**src/rtl/lamp_sequence_monitor.sv**
```systemverilog
// lamp_sequence_monitor: passive checker of one-hot lamp encoding, RED->GREEN->YELLOW order and dwell.
module lamp_sequence_monitor #(
    parameter int MIN_DWELL = 1,
    parameter int MAX_DWELL = 1,
    parameter int DWELL_W   = 4,
    parameter int CNT_W     = 8
) (
    input  logic             clk,
    input  logic             rst,
    input  logic             en,
    input  logic             clr_err,
    input  logic [2:0]       light,
    output logic             locked,
    output logic [1:0]       cur_color,
    output logic             err_onehot,
    output logic             err_order,
    output logic             err_dwell,
    output logic             err_sticky,
    output logic [CNT_W-1:0] cycle_count
);
    typedef enum logic {UNLOCKED, LOCKED} state_t;
    state_t state_q, state_d;
    logic [1:0] cur_color_q, cur_color_d, color;
    logic [DWELL_W-1:0] dwell_q, dwell_d;
    logic [CNT_W-1:0] cycle_count_q, cycle_count_d;
    logic err_onehot_q, err_onehot_d, err_order_q, err_order_d;
    logic err_dwell_q, err_dwell_d, err_sticky_q, err_sticky_d;
    logic legal;
    always_comb begin
        color = light === 3'b001 ? 2'd1 : light === 3'b010 ? 2'd2 : light === 3'b100 ? 2'd3 : 2'd0;
        legal = color == (cur_color_q == 2'd3 ? 2'd1 : cur_color_q + 2'd1);
        state_d = state_q;
        cur_color_d = cur_color_q;
        dwell_d = dwell_q;
        cycle_count_d = cycle_count_q;
        err_onehot_d = 1'b0;
        err_order_d = 1'b0;
        err_dwell_d = 1'b0;
        if (!en) begin
            state_d = UNLOCKED;
            cur_color_d = 2'd0;
            dwell_d = '0;
        end else if (state_q == UNLOCKED) begin
            if (color != 2'd0) begin
                state_d = LOCKED;
                cur_color_d = color;
                dwell_d = DWELL_W'(1);
            end
        end else if (color == 2'd0) begin
            err_onehot_d = 1'b1;
            state_d = UNLOCKED;
            cur_color_d = 2'd0;
            dwell_d = '0;
        end else if (color == cur_color_q) begin
            dwell_d = &dwell_q ? dwell_q : dwell_q + DWELL_W'(1);
            err_dwell_d = dwell_q == DWELL_W'(MAX_DWELL);
        end else begin
            // illegal jumps resync onto the observed colour without touching the cycle count
            err_order_d = !legal;
            err_dwell_d = legal && dwell_q < DWELL_W'(MIN_DWELL);
            if (legal && cur_color_q == 2'd3 && !(&cycle_count_q))
                cycle_count_d = cycle_count_q + CNT_W'(1);
            cur_color_d = color;
            dwell_d = DWELL_W'(1);
        end
        err_sticky_d = err_onehot_d | err_order_d | err_dwell_d | (err_sticky_q & ~clr_err);
    end
    always_ff @(posedge clk) begin
        if (rst) begin
            state_q <= UNLOCKED;
            cur_color_q <= 2'd0;
            dwell_q <= '0;
            cycle_count_q <= '0;
            err_onehot_q <= 1'b0;
            err_order_q <= 1'b0;
            err_dwell_q <= 1'b0;
            err_sticky_q <= 1'b0;
        end else begin
            state_q <= state_d;
            cur_color_q <= cur_color_d;
            dwell_q <= dwell_d;
            cycle_count_q <= cycle_count_d;
            err_onehot_q <= err_onehot_d;
            err_order_q <= err_order_d;
            err_dwell_q <= err_dwell_d;
            err_sticky_q <= err_sticky_d;
        end
    end
    assign locked = state_q == LOCKED;
    assign cur_color = cur_color_q;
    assign err_onehot = err_onehot_q;
    assign err_order = err_order_q;
    assign err_dwell = err_dwell_q;
    assign err_sticky = err_sticky_q;
    assign cycle_count = cycle_count_q;
endmodule

```
**config.mk**
```make
export PLATFORM = ihp-sg13g2
export DESIGN_NAME = lamp_sequence_monitor
export DESIGN_NICKNAME = d
export VERILOG_FILES = /design/src/rtl/lamp_sequence_monitor.sv
export SDC_FILE = /design/constraint.sdc
export NUM_CORES = 1
export LEC_CHECK = 0
export ABC_AREA = 1
export BUFFER_PORTS_ARGS = -buffer_cell sg13g2_buf_2
export CORE_AREA = 18 18 81 84
export CTS_CLUSTER_DIAMETER = 80
export DETAILED_ROUTE_END_ITERATION = 12
export DIE_AREA = 0 0 99 102
export PLACE_DENSITY = 0.84
export SLEW_MARGIN = 15
export SYNTH_ARGS = -nofsm -noshare
export SYNTH_HDL_FRONTEND = slang
export SYNTH_SLANG_ARGS = --single-unit
```
**constraint.sdc**
```tcl
create_clock -name clk -period 2.8 [get_ports clk]
set_clock_uncertainty 0.2 [all_clocks]
set_input_delay 0.14 -clock clk [delete_from_list [all_inputs] [get_ports clk]]
set_output_delay 0.14 -clock clk [all_outputs]
set_load 0.01 [all_outputs]
```
**ihp-sg13g2_excerpts/config.mk**
```make
# From ihp-sg13g2/config.mk (excerpt)
# The design's config.mk overrides what is set with ?=.
export DONT_USE_CELLS += \
sg13g2_lgcp_1 \
sg13g2_sighold \
sg13g2_slgcp_1 \
sg13g2_dfrbp_2
export MIN_ROUTING_LAYER    ?= Metal2
export MAX_ROUTING_LAYER    ?= Metal5
```
**ihp-sg13g2_excerpts/tech.lef**
```lef
# From ihp-sg13g2/lef/sg13g2_tech.lef (excerpt)
LAYER Metal1
  TYPE ROUTING ;
  DIRECTION HORIZONTAL ;
  PITCH 0.42 ;
  WIDTH 0.16 ;
END Metal1
LAYER Metal2
  TYPE ROUTING ;
  DIRECTION VERTICAL ;
  PITCH 0.48 ;
  WIDTH 0.20 ;
END Metal2
LAYER Metal3
  TYPE ROUTING ;
  DIRECTION HORIZONTAL ;
  PITCH 0.42 ;
  WIDTH 0.20 ;
END Metal3
LAYER Metal4
  TYPE ROUTING ;
  DIRECTION VERTICAL ;
  PITCH 0.48 ;
  WIDTH 0.20 ;
END Metal4
LAYER Metal5
  TYPE ROUTING ;
  DIRECTION HORIZONTAL ;
  PITCH 0.42 ;
  WIDTH 0.20 ;
END Metal5
# From ihp-sg13g2/lef/sg13g2_stdcell.lef (excerpt)
SITE CoreSite
  CLASS CORE ;
  SIZE 0.48 BY 3.78 ;
END CoreSite
```
**ihp-sg13g2_excerpts/setRC.tcl**
```tcl
# From ihp-sg13g2/setRC.tcl (excerpt)
# kohm/um and pF/um, for estimates until the routed wires are extracted.
set_layer_rc -layer Metal2 -resistance 2.53519E-03 -capacitance 1.69121E-04
set_layer_rc -layer Metal3 -resistance 1.54329E-03 -capacitance 1.82832E-04
set_layer_rc -layer Metal4 -resistance 6.31424E-04 -capacitance 1.66454E-04
set_layer_rc -layer Metal5 -resistance 6.84051E-04 -capacitance 8.57431E-05
set_wire_rc -signal -resistance 2.07259E-03 -capacitance 1.73072E-04
set_wire_rc -clock -resistance 2.48603E-03 -capacitance 1.44812E-04
```
**ihp-sg13g2_excerpts/cells.lib**
```liberty
/* An excerpt, not the whole library; the values are those that the flow read. It holds, for a
   selection of cell families, the type with the most instances after synthesis. Some cells of the
   worst setup path after layout are included. Delay tables are given for some arcs of that path.
   The other tables are samples, cut to their first index points. Everything else is left out. */
/* ihp-sg13g2/lib/sg13g2_stdcell_typ_1p20V_25C.lib */
library (sg13g2_stdcell_typ_1p20V_25C) {
  delay_model : table_lookup;
  capacitive_load_unit (1,pf);
  leakage_power_unit : "1pW";
  time_unit : "1ns";
  voltage_unit : "1V";
  nom_temperature : 25;
  nom_voltage : 1.2;
  operating_conditions (sg13g2_stdcell_typ_1p20V_25C) {
    process : 1;
    temperature : 25;
    voltage : 1.2;
  }
  lu_table_template (TIMING_DELAY_7x7ds1) {
    variable_1 : input_net_transition;
    variable_2 : total_output_net_capacitance;
  }
  power_lut_template (passive_POWER_7x1ds1) {
    variable_1 : input_transition_time;
  }
  cell (sg13g2_dfrbpq_1) {
    area : 48.9888;
    cell_leakage_power : 510.516;
    pin (Q) {
      direction : "output";
      function : "IQ";
    }
    pin (CLK) {
      direction : "input";
      capacitance : 0.00276968;
      internal_power () {
        rise_power (passive_POWER_7x1ds1) {
          index_1 ("0.0186, 0.0966");
          values ( \
            "0.0110468, 0.0106605" \
          );
        }
      }
    }
    pin (D) {
      direction : "input";
      capacitance : 0.00141962;
    }
    pin (RESET_B) {
      direction : "input";
      capacitance : 0.00508666;
    }
    ff (IQ,IQN) {
      clear : "RESET_B'";
      clocked_on : "CLK";
      next_state : "D";
    }
  }
  cell (sg13g2_inv_1) {
    area : 5.4432;
    cell_leakage_power : 63.0032;
    pin (Y) {
      direction : "output";
      function : "!(A)";
      timing () {
        related_pin : "A";
        timing_sense : negative_unate;
        timing_type : combinational;
        cell_fall (TIMING_DELAY_7x7ds1) {
          index_1 ("0.0186, 0.0966, 0.174, 0.3294, 0.6408, 1.263, 2.5074");
          index_2 ("0.001, 0.0234, 0.039, 0.0648, 0.108, 0.18, 0.3");
          values ( \
            "0.0198838, 0.0721482, 0.106608, 0.163526, 0.258838, 0.417664, 0.68239", \
            "0.0396842, 0.11785, 0.155482, 0.21366, 0.309006, 0.467732, 0.732414", \
            "0.0504068, 0.151895, 0.196172, 0.259858, 0.357974, 0.517016, 0.781368", \
            "0.0639681, 0.20284, 0.259958, 0.33725, 0.447722, 0.613551, 0.87889", \
            "0.0825663, 0.278092, 0.355484, 0.457674, 0.59548, 0.788178, 1.07181", \
            "0.10692, 0.382434, 0.493138, 0.633677, 0.820791, 1.06594, 1.40599", \
            "0.138582, 0.518518, 0.678865, 0.883179, 1.1421, 1.4823, 1.92415" \
          );
        }
      }
    }
    pin (A) {
      direction : "input";
      capacitance : 0.00286745;
    }
  }
  cell (sg13g2_nand2_1) {
    area : 7.2576;
    cell_leakage_power : 81.2456;
    pin (Y) {
      direction : "output";
      function : "!(A*B)";
    }
    pin (A) {
      direction : "input";
      capacitance : 0.00288593;
    }
    pin (B) {
      direction : "input";
      capacitance : 0.00297812;
    }
  }
  cell (sg13g2_nand2_2) {
    area : 10.8864;
    pin (Y) {
      direction : "output";
      function : "!(A*B)";
      timing () {
        related_pin : "A";
        timing_sense : negative_unate;
        timing_type : combinational;
        cell_rise (TIMING_DELAY_7x7ds1) {
          index_1 ("0.0186, 0.0966, 0.174, 0.3294, 0.6408, 1.263, 2.5074");
          index_2 ("0.001, 0.0468, 0.078, 0.1296, 0.216, 0.36, 0.6");
          values ( \
            "0.0204448, 0.0866931, 0.130066, 0.201709, 0.321519, 0.521535, 0.854174", \
            "0.0389719, 0.129352, 0.17423, 0.246253, 0.366263, 0.566894, 0.898911", \
            "0.0479238, 0.162963, 0.213153, 0.287989, 0.408361, 0.608127, 0.94122", \
            "0.0586559, 0.215349, 0.278572, 0.365618, 0.493871, 0.696396, 1.0294", \
            "0.0700427, 0.290943, 0.376267, 0.490198, 0.644725, 0.866484, 1.20814", \
            "0.0791267, 0.387389, 0.510154, 0.665455, 0.870482, 1.14542, 1.53377", \
            "0.0791996, 0.503868, 0.678895, 0.90381, 1.19155, 1.56492, 2.05927" \
          );
        }
      }
    }
    pin (A) {
      direction : "input";
      capacitance : 0.00559162;
    }
    pin (B) {
      direction : "input";
      capacitance : 0.00571313;
    }
  }
  cell (sg13g2_nor2_1) {
    area : 7.2576;
    cell_leakage_power : 82.9235;
    pin (Y) {
      direction : "output";
      function : "!(A+B)";
    }
    pin (A) {
      direction : "input";
      capacitance : 0.00304068;
    }
    pin (B) {
      direction : "input";
      capacitance : 0.00291906;
    }
  }
}
```
# Yosys cells after proc, flatten, opt, wreduce, memory -nomap -nowiden

Cells that the tools add are included.

Register bits after elaboration: 19
Latch bits: 0
Bits in writable memories: 0
Memory bits (read-only): 0
Word-level logic and storage cells: 70
Memories kept: 0

$add $sub $neg: 3
Multipliers: 0
Divide/modulo/power cells: 0
Order comparisons: 1
Equality and inequality tests: 9
Shift operators: 0
Muxes and demuxes: 27
Bitwise gates (word level): 8
Reduce and logical (&&, ||, !) cells: 14

Operators by type and width:

| cell                                                       | count |
|---|---|
| two-way mux 4 bit                                          | 5 |
| two-way mux 2 bit                                          | 8 |
| two-way mux 1 bit                                          | 14 |
| adder 8 x 1 -> 8 bit, second input constant                | 1 |
| AND reduction 8 bit                                        | 1 |
| AND reduction 5 bit                                        | 1 |
| adder 4 x 1 -> 4 bit, second input constant                | 1 |
| equality test 2 bit                                        | 2 |
| equality test 4 x 1 -> 1 bit, second input constant        | 1 |
| less-than comparator 4 x 1 -> 1 bit, second input constant | 1 |
| inequality test 4 bit, second input constant               | 1 |
| inverter 1 bit                                             | 4 |
| AND reduction 2 bit                                        | 2 |
| AND reduction 4 bit                                        | 1 |
| nonzero test 2 bit                                         | 2 |
| case equality test 3 x 1 -> 1 bit, second input constant   | 1 |
| case equality test 3 x 2 -> 1 bit, second input constant   | 1 |
| case equality test 3 bit, second input constant            | 1 |
| logical AND 1 bit                                          | 3 |
| inequality test 3 bit, second input constant               | 1 |
| OR 1 bit                                                   | 3 |
| adder 2 x 1 -> 2 bit, second input constant                | 1 |
| equality test 2 bit, second input constant                 | 1 |
| zero test 1 bit                                            | 2 |
| 3 further kinds                                            | 3 |

# Depth between registers and ports, before layout

Depth after elaboration: 13
Gate-level depth with buffers: 11
Mapped depth without buffers: 11

# Least setup slack after synthesis

Ideal clock, no wire load.

Path kind: reg-to-reg
Start point: register cycle_count_q[0], in the netlist cycle_count[0]
End point: register cycle_count_q[0], in the netlist cycle_count[0]
Setup time: 0.130 ns
Data arrival time: 0.936 ns
Data required time: 2.470 ns
Setup slack: 1.534 ns
Cell stages (with the launch flop): 11
Buffers on the path: 0
Period minus slack after synthesis: 1.266 ns
Path through: dfrbpq_1 -> nand2_2 -> nor3_2 -> nand2_1 -> nor2b_1 -> inv_1 -> nor2b_2 -> nand2_2 -> nand2_2 -> nor2b_2 -> nor3_1

Word-level cells in the longest chain between the ends: 4
Elaborated cells between the ends (all ways): 5
Classes of those cells: add/sub: 1; reduce/logical: 4

RTL lines:

| element                                                      | line | source |
|---|---|---|
| start, declared                                              | 25   | `logic [CNT_W-1:0] cycle_count_q, cycle_count_d;` |
| start signal, assigned                                       | 82   | `cycle_count_q <= cycle_count_d;` |
| branches (longest 4 deep; another with adder 8 x 1 -> 8 bit) | -    |  |

Several ways; the timed one is not identified.
A chain may end at the register's enable or synchronous reset.

# Worst setup path in the final report

Same ends and word-level chain as after synthesis.

# The excerpt's cells in the synthesized netlist

Instances and area:

| library cell                  | count | total area (um^2) |
|---|---|---|
| nand2_1                       | 22    | 159.7 |
| nor2_1                        | 22    | 159.7 |
| inv_1                         | 20    | 108.9 |
| dfrbpq_1                      | 19    | 930.8 |
| nand2_2                       | 7     | 76.2 |
| types not in the excerpt (16) | 67    | 656.8 |
| all cells                     | 157   | 2092.0 |

# Slew, load and delay along the final worst setup path

Loads are pin plus wire capacitance. Wire resistance can move a delay away from a plain table lookup.

Path kind: reg-to-reg
Clock arrival at the launching flip-flop: 0.1820 ns

Arcs:

| library cell | arc      | edge in and out | input wire delay (ns) | input transition (ns) | fanout | load capacitance (pF) | arc delay (ns) | arrival at the output (ns) |
|---|---|---|---|---|---|---|---|---|
| dfrbpq_1     | CLK to Q | rise to rise    | 0.0000                | 0.0535                | 4      | 0.0222                | 0.2349         | 0.4170 |
| nand2_2      | A to Y   | rise to fall    | 0.0003                | 0.0972                | 4      | 0.0216                | 0.1034         | 0.5206 |
| nor3_2       | C to Y   | fall to rise    | 0.0000                | 0.0847                | 2      | 0.0126                | 0.1198         | 0.6405 |
| nand2_1      | A to Y   | rise to fall    | 0.0002                | 0.1181                | 2      | 0.0078                | 0.0926         | 0.7333 |
| nor2b_1      | A to Y   | fall to rise    | 0.0001                | 0.0699                | 2      | 0.0080                | 0.0942         | 0.8276 |
| inv_1        | A to Y   | rise to fall    | 0.0001                | 0.0886                | 2      | 0.0108                | 0.0708         | 0.8984 |
| nor2b_2      | A to Y   | fall to rise    | 0.0001                | 0.0517                | 2      | 0.0112                | 0.0712         | 0.9697 |
| nand2_2      | A to Y   | rise to fall    | 0.0001                | 0.0666                | 5      | 0.0228                | 0.0944         | 1.0641 |
| nand2_2      | A to Y   | fall to rise    | 0.0003                | 0.0835                | 7      | 0.0322                | 0.0944         | 1.1588 |
| nor2b_2      | A to Y   | rise to fall    | 0.0005                | 0.0841                | 2      | 0.0091                | 0.0502         | 1.2094 |
| nor3_1       | B to Y   | fall to rise    | 0.0000                | 0.0329                | 1      | 0.0036                | 0.0986         | 1.3081 |

Data arrival time: 1.3081 ns
Data required time: 2.6514 ns
Setup slack: 1.3433 ns

==> summary.txt <==
Status
  – Status: finished, final reports clean

Synth
  – Synthesized area per cell: 13.3 sq um
  – Synth area leader: dfrbpq_1
  – Synth area leaders: dfrbpq_1 44%, nand2_1 7.6%, nor2_1 7.6%
  – Synth Cell Area: 2090 sq um
  – Share of the synthesized area in the top cell type: between 40% and 50%
  – Commonest cells in the synthesized netlist: 22 x nand2_1, 22 x nor2_1, 20 x inv_1
  – Post-synthesis sequential area ratio: 44.5%
  – Flop and latch count out of synthesis: 19
  – Netlist cell types: 21
  – Top_reg_cell synth: dfrbpq_1
  – Yosys warns: 1
  – Post-Syn Instances: 157

Timing
  – Unrepaired setup endpoints after global routing: false
  – WHS: 0.0451 ns
  – Period utilization: a little over half
  – Final-report hold violation count: 0
  – Post-route setup TNS: 0 ns
  – Slew HR: between 90% and 100%
  – Final min period: 1.46 ns
  – Max-fanout violation count: 0
  – Final setup fails: 0
  – Max-slew violation count: 0
  – Fmax: around 0.69 GHz
  – Setup WS post-layout: 1.34 ns
  – Worst-margin pin slew: 0.156 ns

Clock network
  – CTS Sinks: 19
  – Total CTS buffers: 5
  – CTS tree: built
  – CTS clk-pin slew, worst paths: roughly 0.06 ns
  – Post-cts gate resize count: 0
  – Hold_buf cts: 2
  – Clock Tree Buf Depth: 2
  – Clk Latency, worst-skew pair: approximately 0.19 ns
  – Clk root buf: buf_2
  – # H-tree levels: 2
  – Setup Buffers After CTS: 0

Route
  – Vias post-DR: between 1000 and 1500
  – Routed WL per cell: 17.6 um
  – DRC viols: 0
  – TritonRoute pass-1 iters: 4
  – DR vias/cell: 5.51
  – Antenna viol nets, final: 0
  – DRT iter0 DRCs: between 70 and 80
  – Post-Route WL: 3590 um

Power
  – Switching fraction of total power: 17.7%
  – Pwr/cell area: 207 nW/um^2
  – Clock network power share: a little under a fifth
  – Lkg Pwr: between 100 and 150 nW
  – Worst vdd ir: 1.62 mV
  – Total power: 516 uW
  – Switching Power: approximately 90 uW
  – Register share of total power: 72.2%
  – Cell Int Power: 424 uW
  – Logic pwr share: ~9%

Placed design
  – Placed cell area: ~2400 sq um
  – GP Congestion: 0.455
  – DP Wirelength: 2920 um
  – IO buf count: 21
  – Dpl ws: approximately 1.3 ns

Setup path
  – Kind of critical path: register to register
  – Reg-to-Reg End: cycle_count[0]$_SDFFE_PP0P_
  – R2r setup slk: 1.34 ns
  – Cell Chain, Critical Path: nand2_2 > nor3_2 > nand2_1 > nor2b_1 > inv_1 > nor2b_2 > nand2_2 > nand2_2 > nor2b_2 > nor3_1
  – Crit-path max cell delay: 0.23 ns
  – Most used cell, CP: nand2_2
  – RR Startpoint: cycle_count[0]$_SDFFE_PP0P_
  – R2R cell count: 10
  – Slowest CP cell: dfrbpq_1
  – Crit. End Element: register
  – Max FO, Critical Path: 7
  – CP arrival: 1.31 ns
  – Crit path launch type: register
  – Worst EP required: 2.65 ns

Die
  – Num rows: 17
  – Die ar.: 10100 sq um
  – Starting Density: between 50% and 60%
  – Chip Height: about 100 um
  – # Taps: 0
  – # IOs: 22
  – Core ar.: 4010 sq um
  – Die W: slightly below 100 um

GRT
  – Global Route Usage Sum: 5.36%
  – Global-route wire length before repair: 5960 um
  – Number of global-route vias before repair: just over 1000
  – Initial antenna violation count: 0
  – GR Overflow Total: 0
  – Largest net degree at the start of global routing: 8

Cells and area
  – Synthesis-to-layout area growth: 19.3%
  – Nets: 212
  – Share of cells above drive strength 1: around 20%
  – Post-route cell area: 2500 sq um
  – Diode count: 0

Hold path
  – Worst hold path class: primary input to register
  – Hold_sp: clr_err
  – Hold depth: 5
  – Worst-case hold path end point: err_sticky$_SDFF_PP0_

Job
  – Max_cap viols: 0
sequential cells by signal, summed over array words and instances, names as in the netlist:
register	flops
dwell_q	4
cur_color	2
err_dwell	1
err_onehot	1
cycle_count	8
err_sticky	1
locked	1
err_order	1
critical path, delay by kind of cell, from the launching register on:
kind	cells	cell delay, ns
buffers and inverters	1	0.07
flip-flops	1	0.23
AND/OR/NAND/NOR	9	0.80
kinds of logic (layout without fill, tap and decap cells):
group | Yosys count | count (layout) | synth area share [%]
buffers and inverters | 22 | 51 | 5.90
xor gates and xnor gates | 5 | 5 | 3.47
DFF | 19 | 19 | 44.5
and+or+nand+nor | 91 | 91 | 37.6
other | 1 | 19 | 0.347
AOI/OAI and AO/OA | 19 | 19 | 8.24
power groups by stage:
stage,registers (mW),clock network [mW],logic (mW)
after floorplan,0.379,0,0.0318
after CTS,0.372,0.100,0.0466
after global placement,0.379,0,0.0430
after global routing,0.371,0.112,0.0533
after detailed placement,0.379,0,0.0446
final,0.372,0.0961,0.0473
routing by layer:
metal   wire [um]  global-route usage [%]  vias to the layer above
Metal5         19                       0                        -
Metal4        218                   0.141                        2
Metal3       1360                    6.99                       44
Metal2       2000                    15.2                      490
Metal1          -                       -                      588
cell usage in the layout, fill, tap and decap left out:
cell and count:
nand2b_1 6, inv_1 21, tiehi 19, nor2_2 4
nand2_2 7, and2_1 1, nor2_1 22, xnor2_1 3
nand2_1 22, dfrbpq_1 19, a21oi_1 15, nor3_2 1
o21ai_1 4, dlygate4sd3_1 2, xor2_1 2, nor2b_2 3
buf_1 1, nand3_1 15, buf_2 26, nor2b_1 3
inv_2 1, nor3_1 6, nand4_1 1
how the worst max path moves through the flow:
stage	from	endpoint	slack [ns]
global route	cycle_count[2]$_SDFFE_PP0P_	cycle_count[0]$_SDFFE_PP0P_	1.19
global placement	light[2]	cycle_count[5]$_SDFFE_PP0P_	1.38
detailed placement	light[2]	cycle_count[5]$_SDFFE_PP0P_	1.33
finish	cycle_count[0]$_SDFFE_PP0P_	cycle_count[0]$_SDFFE_PP0P_	1.34
CTS	cycle_count[0]$_SDFFE_PP0P_	cycle_count[0]$_SDFFE_PP0P_	1.36
floorplan	cycle_count[0]$_SDFFE_PP0P_	cycle_count[0]$_SDFFE_PP0P_	1.53
cell type report:
| class | instances | area [sq um] |
|---|---|---|
| Multi-Input combinational cell | 115 | 1030 |
| Fill cell | 216 | 1510 |
| Sequential cell | 19 | 931 |
| Clock inverter | 1 | 5.44 |
| Tie cell | 19 | 138 |
| Clock buffer | 5 | 45.4 |
| Timing Repair Buffer | 24 | 230 |
| Inverter | 21 | 116 |
per-stage QoR:
stage / std cells / util (%)
floorplan: 175 / -
global placement: 196 / 60.2
detailed placement: 196 / 60.2
CTS: 204 / 62.3
global route: 204 / 62.3
finish: 204 / 62.3
(Power assumes the default switching activity.)
